### config.mk
export PLATFORM = asap7
export DESIGN_NAME = matrix_scan_controller
export DESIGN_NICKNAME = d
export VERILOG_FILES = /design/src/rtl/panel_pkg.sv /design/src/rtl/scan_timebase.sv /design/src/rtl/matrix_scan_controller.sv
export SDC_FILE = /design/constraint.sdc
export NUM_CORES = 1
export LEC_CHECK = 0
export ABC_AREA = 1
export BUFFER_PORTS_ARGS = -buffer_cell BUFx2_ASAP7_75t_R
export CELL_PAD_IN_SITES_DETAIL_PLACEMENT = 1
export CELL_PAD_IN_SITES_GLOBAL_PLACEMENT = 2
export CORE_MARGIN = 1
export CORE_UTILIZATION = 36
export CORNER = TC
export DETAILED_ROUTE_END_ITERATION = 12
export PLACE_DENSITY = 0.73
export SLEW_MARGIN = 10
export SYNTH_ARGS = -nofsm -noshare
export SYNTH_HDL_FRONTEND = slang
export SYNTH_SLANG_ARGS = --single-unit
### constraint.sdc
# times in ps, capacitances in fF
create_clock -name clk -period 840 [get_ports clk]
set_input_delay 0 -clock clk [delete_from_list [all_inputs] [get_ports clk]]
set_output_delay 0 -clock clk [all_outputs]
set_load 1 [all_outputs]
### src/rtl/panel_pkg.sv
// Shared constants for the LED panel column-scan path.
// Select-code width, blanking code and default panel geometry.
package panel_pkg;

    localparam int SEL_W = 3;
    localparam logic [SEL_W-1:0] BLANK_SEL = 3'b111;

    localparam int NUM_COLS_DEF = 5;
    localparam int NUM_ROWS_DEF = 7;
    localparam int SCAN_DIV_DEF = 50000;
    localparam int BLANK_CYCLES_DEF = 4;

    localparam int FRAME_W_DEF = NUM_COLS_DEF * NUM_ROWS_DEF;

endpackage

### src/rtl/scan_timebase.sv
// Column slot timebase: divider, scan index, blanking and
// frame-wrap strobe, plus look-ahead values for registered outputs.
module scan_timebase
    import panel_pkg::*;
#(
    parameter int NUM_COLS     = NUM_COLS_DEF,
    parameter int SCAN_DIV     = SCAN_DIV_DEF,
    parameter int BLANK_CYCLES = BLANK_CYCLES_DEF
) (
    input  logic             clk,
    input  logic             rst_n,
    output logic [SEL_W-1:0] nxt_idx,
    output logic             nxt_blank,
    output logic             blank,
    output logic             frame_wrap
);

    localparam int CW = (SCAN_DIV > 1) ? $clog2(SCAN_DIV) : 1;
    localparam logic [CW-1:0] LAST_CNT = CW'(SCAN_DIV - 1);
    localparam logic [CW-1:0] BLANK_LIM = CW'(BLANK_CYCLES);
    localparam logic [SEL_W-1:0] LAST_COL = SEL_W'(NUM_COLS - 1);

    logic [CW-1:0]    div_cnt;
    logic [CW-1:0]    nxt_cnt;
    logic [SEL_W-1:0] scan_idx;
    logic             wrap;

    always_comb begin
        wrap       = (div_cnt == LAST_CNT);
        frame_wrap = wrap && (scan_idx == LAST_COL);
        nxt_cnt    = wrap ? '0 : div_cnt + 1'b1;
        nxt_idx    = scan_idx;
        if (wrap) begin
            nxt_idx = (scan_idx == LAST_COL) ? '0 : scan_idx + 1'b1;
        end
        nxt_blank  = (nxt_cnt < BLANK_LIM);
    end

    always_ff @(posedge clk or negedge rst_n) begin
        if (!rst_n) begin
            div_cnt  <= '0;
            scan_idx <= '0;
            blank    <= 1'b1;
        end else begin
            div_cnt  <= nxt_cnt;
            scan_idx <= nxt_idx;
            blank    <= nxt_blank;
        end
    end

endmodule

### src/rtl/matrix_scan_controller.sv
// Column-scan sequencer for the 5x7 LED panel with a double-buffered
// frame, blanking gaps between columns and frame-boundary swaps.
module matrix_scan_controller
    import panel_pkg::*;
#(
    parameter int NUM_COLS     = NUM_COLS_DEF,
    parameter int NUM_ROWS     = NUM_ROWS_DEF,
    parameter int SCAN_DIV     = SCAN_DIV_DEF,
    parameter int BLANK_CYCLES = BLANK_CYCLES_DEF
) (
    input  logic                         clk,
    input  logic                         rst_n,
    input  logic [NUM_COLS*NUM_ROWS-1:0] frame_data,
    input  logic                         frame_valid,
    output logic                         frame_ready,
    output logic [SEL_W-1:0]             scan_sel,
    output logic [NUM_ROWS-1:0]          line_data,
    output logic                         blank,
    output logic                         frame_start
);

    if (NUM_COLS < 2 || NUM_COLS > 7) begin : g_bad_cols
        $error("NUM_COLS must be in 2..7");
    end

    typedef logic [NUM_COLS-1:0][NUM_ROWS-1:0] frame_t;

    frame_t           active_q;
    frame_t           shadow_q;
    frame_t           active_nxt;
    logic [SEL_W-1:0] nxt_idx;
    logic             nxt_blank;
    logic             frame_wrap;
    logic             swap;
    logic             accept;

    scan_timebase #(
        .NUM_COLS     (NUM_COLS),
        .SCAN_DIV     (SCAN_DIV),
        .BLANK_CYCLES (BLANK_CYCLES)
    ) u_timebase (
        .clk        (clk),
        .rst_n      (rst_n),
        .nxt_idx    (nxt_idx),
        .nxt_blank  (nxt_blank),
        .blank      (blank),
        .frame_wrap (frame_wrap)
    );

    // frame_ready doubles as the inverted shadow-full flag
    assign swap       = frame_wrap && !frame_ready;
    assign accept     = frame_valid && frame_ready;
    assign active_nxt = swap ? shadow_q : active_q;

    always_ff @(posedge clk or negedge rst_n) begin
        if (!rst_n) begin
            active_q    <= '0;
            shadow_q    <= '0;
            frame_ready <= 1'b1;
            scan_sel    <= BLANK_SEL;
            line_data   <= '0;
            frame_start <= 1'b0;
        end else begin
            active_q <= active_nxt;
            if (swap) begin
                frame_ready <= 1'b1;
            end else if (accept) begin
                shadow_q    <= frame_data;
                frame_ready <= 1'b0;
            end
            scan_sel    <= nxt_blank ? BLANK_SEL : nxt_idx;
            line_data   <= active_nxt[nxt_idx];
            frame_start <= frame_wrap;
        end
    end

endmodule

# ---- After elaboration in Yosys (flattened, before gate mapping)
# Index checks and enable logic that the tools add are counted.
dict set report word_totals {
  regBits 102
  out_inout_bits 13
}
dict set report op_classes {
  add_sub_neg 2
  muxes 9
  magnitude_cmp 2
  bitwise 1
  reduce_logical 6
  n_eq_ne 2
}
# operator n
set ops {}
lappend ops {{$mux W35} 1}
lappend ops {{$bmux W7 S3} 1}
lappend ops {{$add A16 B1 Y16 const B} 1}
lappend ops {{$eq A16 B16 Y1 const B} 1}
lappend ops {{$lt A16 B3 Y1 const B} 1}
lappend ops {{$mux W16} 1}
lappend ops {{$mux W3} 3}
lappend ops {{$mux W7} 1}
lappend ops {{$lt A3 B4 Y1 const B} 1}
lappend ops {{$add A3 B1 Y3 const B} 1}
lappend ops {{$eq A3 B3 Y1 const B} 1}
lappend ops {{$logic_and A1 B1 Y1} 3}
lappend ops {{$mux W1} 2}
lappend ops {{$reduce_and A2 Y1} 1}
lappend ops {{$reduce_bool A2 Y1} 1}
lappend ops {{$logic_not A1 Y1} 1}
lappend ops {{$not A1 Y1} 1}

# ---- Logic depth before layout (Yosys ltp)
# Gate-level depths: netlist (run 1).
dict set report depth {
  ltp_word 6
  ltp_mapped 13
  depth_no_buf 12
}

# ---- Modules after synthesis
# Synthesis (run 1) repeated with hierarchy kept, for this count alone.
dict set report hier_totals {
  cells_unflattened 513
  hier_area_um2 77.507
}
# module n_inst area_each_um2 cells_each seq_area_each_um2
set modules_own_cells {}
lappend modules_own_cells {matrix_scan_controller 1 57.737 365 31.085}
lappend modules_own_cells {scan_timebase 1 19.770 148 7.582}

# ---- Worst setup path before layout (run 1)
# Ideal clock, no wire load.
dict set report synth_path {
  path_type {reg-to-reg}
  start {register u_timebase.div_cnt[5]}
  end {register line_data[0]}
  path_stages_with_launch 11
  arrival_time_ps 304.8
  period_less_slack_ps 325.4
  path_slack_ps 514.6
  t_required_ps 819.3
  cell_sequence {DFFASRHQNx1 INVx2 NOR3x1 NAND3x1 NOR2x2 BUFx2 AOI21x1 OAI21x1 NAND2x1 OAI21x1 NAND2x2}
}
dict set report synth_between {
  elab_chain_cells 6
}
# item line
set synth_lines {}
lappend synth_lines {{start, declared} scan_timebase.sv:23} ;# logic [CW-1:0] div_cnt;
lappend synth_lines {{start signal, assigned} scan_timebase.sv:45} ;# div_cnt <= nxt_cnt;
lappend synth_lines {{$eq A16 B16 Y1 (*)} scan_timebase.sv:29} ;# wrap = (div_cnt == LAST_CNT);
lappend synth_lines {{$logic_and A1 B1 Y1} scan_timebase.sv:30} ;# frame_wrap = wrap && (scan_idx == LAST_COL);
lappend synth_lines {{$logic_and A1 B1 Y1} matrix_scan_controller.sv:51} ;# assign swap = frame_wrap && !frame_ready;
lappend synth_lines {{$mux W35} matrix_scan_controller.sv:53} ;# assign active_nxt = swap ? shadow_q : active_q;
lappend synth_lines {{$bmux W7 S3 (*)} matrix_scan_controller.sv:72} ;# line_data <= active_nxt[nxt_idx];
lappend synth_lines {{$mux W7 (not written as such) (*)} matrix_scan_controller.sv:72}
lappend synth_lines {{end signal, assigned} matrix_scan_controller.sv:72}
lappend synth_lines {{end, declared} matrix_scan_controller.sv:17} ;# output logic [NUM_ROWS-1:0] line_data,
# Mark *: on every way between the ends. The rest lies on a longest branch, timed or not. The select of a mux whose other input is x is not followed.
# A chain may end at the register's enable or synchronous reset.

# ---- Worst setup path in the final report (run 1)
dict set report layout_path {
  start {register u_timebase.div_cnt[5]}
  end {register line_data[5]}
}
# Same word-level chain as after synthesis.

==> flow_metrics.tcl, run 1 <==
set metrics [dict create \
    outcome "completed" \
    die_w_um 17.0 \
    core_area_um2 221 \
    synthArstFlopShare 1.00 \
    hold_violations 0 \
    grt_max_degree 61 \
    power_per_cell_area_nw_per_um2 2230 \
    dr_wl_m4_um 81 \
    dp_hpwl_um 1170 \
    setup_viol 0 \
    post-route-period-util 0.581 \
    ctsRootBufferMaster "BUFx4" \
    cap_violations 0 \
    antenna_left 0 \
    area_growth_pct 28.6 \
    postSynthAreaPerCell_um2 0.156 \
    final_common_cell "BUFx2" \
    htreeDepth 3 \
    cts_buffers 9 \
    setup_tns_ps 0 \
    synth.top_cell.area_share 0.479 \
    grt_usage 0.0806 \
    nets 853 \
    die-height_um 17.0 \
    drtIter0Drc 81 \
    first_pass_iters 3 \
    worstPathArrival_ps 552 \
    cts_hold_buf 152 \
    leakagePower_nw 76.7 \
    avgViaCountPerCell 6.00 \
    finalPower_w 0.000231 \
    ys.flop_type "DFFASRHQNx1" \
    gp_congestion 0.568 \
    cp.required_ps 904 \
    path_class "flop to flop" \
    dr_wl_m3_um 950 \
    overflow 0 \
    antenna_cells 0 \
    pin_count 51 \
    layout-drive-gt1-share 0.415 \
    clk_latency_ps 71 \
    routed_wl_um 1810 \
    tightestPinTransition_ps 196 \
    synthDistinctLibCells 29 \
    synth_area_leaders "DFFASRHQNx1, NAND2x1, OAI21x1, AOI21x1, OA21x2" \
    grt_pass1_vias 5594 \
    peakVddDrop_uv 794 \
    cts_buffer_depth 2 \
    design.die.area_um2 288 \
    netlist_instances 517 \
    synth-seq-cells 102 \
    rows 55 \
    cts_sinks 102 \
    max_freq_mhz 2050 \
    crit_fanout 37 \
    relSlewSlack 0.387 \
    rsz0062_at_grt "false" \
    yosysSeqAreaShare 0.479 \
    start_util 0.365 \
    synth_area_um2 80.7 \
    m2Wirelength_um 748 \
    post-cts-setup-buffers 0 \
    end_kind "flop" \
    yosys_warnings 1 \
    layout_common_cells "BUFx2, DFFASRHQNx1, TIEHIx1, NAND2x1, OAI21x1" \
    maxSlewViolCount 0 \
    tritoncts "done" \
    fillers 1466 \
    synth_top_area_cell "DFFASRHQNx1" \
    grt_pass1_wl_um 2910 \
    wl_per_cell_um 1.95 \
    clock_skew_ps 7.44 \
    hold_class "primary input to async pin" \
    port_buffers 50 \
    vias 5582 \
    setup.worst_path.start_class "flop" \
    drc_errors 0 \
    clk_pin_slew_worst_paths_ps 34 \
    fin_crit_ps 488 \
]
logic make-up after synthesis:
kind of cell    Yosys count  share of synthesized area
compound gates          136                      0.186
other cells               1                   0.000542
buf+inv                  65                     0.0513
simple gates            202                      0.261
flops                   102                      0.479
xor+xnor                 11                     0.0219
registers in the layout, indices dropped and copies added, names as in the netlist:
register and cells:
frame_ready 1, scan_sel 3, line_data 7, active_q 35, u_timebase.scan_idx 3, frame_start 1, u_timebase.div_cnt 16, shadow_q 35
u_timebase.blank 1
metrics by stage:
step	instances	setup slack (ps)	hold WS [ps]	utilization	instance area, um2
3_5_place_dp	762	358	17.6	0.408	90.3
6_report	930	352	2.17	0.469	104
5_1_grt	930	325	1.74	0.469	104
3_3_place_gp	762	368	17.1	0.408	90.3
2_1_floorplan	618	515	-26.7	-	85.1
4_1_cts	930	357	1.35	0.469	104
power by group:
group	leakage, nW	total, W	switching [W]	internal, W
Clock	2.24	0.0000860	0.0000596	0.0000265
Combinational	58.1	0.0000367	0.0000147	0.0000220
Sequential	16.3	0.000108	0.00000635	0.000102
final cells by class:
class | count | area (um2) | share of cell area
clock buffer | 9 | 0.919 | 0.00886
clock inverter | 7 | 1.30 | 0.0125
inverter | 45 | 2.14 | 0.0207
multi-input combinational | 349 | 37.8 | 0.365
sequential | 102 | 38.7 | 0.373
tap | 110 | 3.21 | 0.0309
tie | 102 | 4.46 | 0.0430
timing repair buffer | 206 | 15.2 | 0.146
cell usage after synthesis, types with 3 or more instances:
cell type / number
INVx1: 35
XOR2x2: 11
NOR2x2: 10
BUFx2: 11
AND3x1: 6
NAND2x1: 68
NOR2x1: 41
NAND2x2: 16
OR2x2: 29
OAI21x1: 51
AND2x2: 3
NAND3x1: 4
AND4x1: 3
BUFx3: 4
INVx2: 8
OA21x2: 36
AOI21x1: 39
AO21x1: 10
NOR3x1: 16
DFFASRHQNx1: 102
path summary, 6_finish.rpt:
check | cells past startpoint | end | from | slack [ps]
setup / recovery | 10 | line_data[5] | u_timebase.div_cnt[5] | 352
setup reg to reg | 10 | line_data[5] | u_timebase.div_cnt[5] | 352
hold reg to reg | 0 | u_timebase.div_cnt[0] | u_timebase.div_cnt[0] | 56
hold / removal | 6 | frame_ready | rst_n | 2
min in group clk | 6 | shadow_q[6] | frame_data[6] | 13
max in group asynchronous | 6 | scan_sel[0] | rst_n | 752
per-layer routing:
| layer | up-vias | part of all wire | GRT usage |
|---|---|---|---|
| M1 | 2154 | - | - |
| M2 | 3225 | 0.41 | 0.183 |
| M4 | 31 | 0.045 | 0.0165 |
| M6 | 0 | 0 | 0 |
| M5 | 0 | 0.016 | 0.0179 |
| M3 | 172 | 0.52 | 0.174 |
| M7 | - | 0 | 0 |
critical path, cell delays in order (launching register included):
cell	delay [ps]
DFFASRHQNx1	90
INVx2	26
NOR3x1	27
NAND3x1	36
NOR2x2	80
NAND2x2	113
NOR2x1	36
OAI21x1	19
NAND2x1	13
OAI21x1	19
NAND2x2	9
Note: power is estimated with default switching activity, not from simulation.
==> inputs of run 2 (changes only) <==
==> constraint.sdc (replaced) <==
# times in ps, capacitances in fF
create_clock -name clk -period 475 [get_ports clk]
set_input_delay 0 -clock clk [delete_from_list [all_inputs] [get_ports clk]]
set_output_delay 0 -clock clk [all_outputs]
set_load 1 [all_outputs]
==> flow_metrics.tcl, run 2 (synthesized netlist as in run 1, its figures left out) <==
set metrics [dict create \
    layout-drive-gt1-share 0.416 \
    area_growth_pct 29.2 \
    ctsRootBufferMaster "BUFx4" \
    worstPathArrival_ps 440 \
    outcome "completed" \
    cp.required_ps 526 \
    die-height_um 17.0 \
    fin_crit_ps 388 \
    drc_errors 0 \
    first_pass_iters 3 \
    start_util 0.365 \
    dr_wl_m4_um 83 \
    switching_power_w 0.000136 \
    dr_wl_m3_um 924 \
    leakagePower_nw 77.2 \
    die_w_um 17.0 \
    p_int_w 0.000272 \
    avgViaCountPerCell 5.98 \
    crit_fanout 9 \
    vias 5572 \
    cts_buffer_depth 2 \
    grt_usage 0.0806 \
    r2r_cells 11 \
    reg_top3 "active_q (35), shadow_q (35), u_timebase.div_cnt (16)" \
    seqPwrFrac 0.468 \
    gp_congestion 0.558 \
    setup.worst_path.start_class "flop" \
    hold_class "primary input to async pin" \
    dp_hpwl_um 1160 \
    grt_pass1_wl_um 2900 \
    fin_hold_ws_ps 11.6 \
    rows 55 \
    routed_wl_um 1800 \
    maxSlewViolCount 0 \
    clock_skew_ps 7.06 \
    grt_pass1_vias 5546 \
    final_common_cell "BUFx2" \
    max_freq_mhz 2570 \
    tritoncts "done" \
    hold_violations 0 \
    m2Wirelength_um 754 \
    p_clk_frac 0.373 \
    grt_max_degree 71 \
    port_buffers 50 \
    core_area_um2 221 \
    cts-resized-gates 0 \
    setup_tns_ps 0 \
    relSlewSlack 0.281 \
    clk_latency_ps 70 \
    power_frac_comb 0.159 \
    pin_count 51 \
    clk_pin_slew_worst_paths_ps 33 \
    end_kind "flop" \
    setup_viol 0 \
    power_per_cell_area_nw_per_um2 3910 \
    overflow 0 \
    drtIter0Drc 82 \
    post-route-period-util 0.818 \
    tightestPinTransition_ps 230 \
    layout_common_cells "BUFx2, DFFASRHQNx1, TIEHIx1, NAND2x1, OAI21x1" \
    htreeDepth 3 \
    cap_violations 0 \
    design.die.area_um2 288 \
    peakVddDrop_uv 1420 \
    cts_buffers 9 \
    antenna_left 0 \
    path_class "flop to flop" \
    cts_sinks 102 \
    rsz0062_at_grt "false" \
    antenna_cells 0 \
    nets 855 \
    swShare 0.333 \
    wl_per_cell_um 1.93 \
]
run 2: changes by cell type in the layout (fill, tap and decap cells not counted), sizes merged:
cell	delta
CKINVDC	+2
BUF	+3
INV	-3
run 2: layer usage:
layer | vias up | GRT usage | part of all wire
M7 | - | 0 | 0
M6 | 0 | 0 | 0
M5 | 0 | 0.0208 | 0.019
M4 | 28 | 0.0183 | 0.046
M3 | 162 | 0.167 | 0.51
M2 | 3224 | 0.187 | 0.42
M1 | 2158 | - | -
run 2: area by class of cell:
type                    count  area [um2]
repair buffers            208        15.3
flip-flops and latches    102        38.7
multi-input cells         349        37.8
fillers                  1468         117
well taps                 110        3.21
clock buffers              10        1.12
clock inverters             6        1.50
tie cells                 102        4.46
inverters                  45        2.14
run 2: power by group through the flow:
stage               Sequential [W]  Clock (W)  Combinational, W
CTS                       0.000191   0.000157         0.0000629
finish                    0.000191   0.000152         0.0000649
global placement          0.000197          0         0.0000360
floorplan                 0.000195          0         0.0000245
detailed placement        0.000197          0         0.0000365
global route              0.000191   0.000163         0.0000685
run 2: metrics by stage:
step	power [W]	cells	area (um2)	worst slack [ps]	utilization
6_report	0.000408	932	104	86.6	0.471
5_1_grt	0.000423	932	104	62.7	0.471
4_1_cts	0.000410	932	104	80.6	0.471
3_5_place_dp	0.000233	765	90.6	88.4	0.410
3_3_place_gp	0.000233	765	90.6	92.6	0.410
2_1_floorplan	0.000220	618	85.1	150	-
run 2: timing repair:
action                                 CTS  global route
endpoints found under the hold margin   89             0
hold buffers                           151             0
setup buffers                            0             0
run 2: path summary, 6_finish.rpt:
check / startpoint / end / slack [ps]
worst min-delay path: rst_n / active_q[27] / 12
min in group clk: frame_data[3] / shadow_q[3] / 14
worst max register to register: u_timebase.div_cnt[6] / line_data[3] / 87
worst min register to register: u_timebase.div_cnt[0] / u_timebase.div_cnt[0] / 56
worst max-delay path: u_timebase.div_cnt[6] / line_data[3] / 87
max in group asynchronous: rst_n / shadow_q[28] / 367
run 2: worst max-delay path, cell delays in order (launching register included):
cell	delay, ps
DFFASRHQNx1	90
INVx1	30
NAND2x1	19
NOR2x1	16
NAND2x1	17
OAI21x1	19
OAI21x1	48
NOR2x2	53
OAI21x1	22
NAND2x1	23
OAI21x1	16
NAND2x2	14
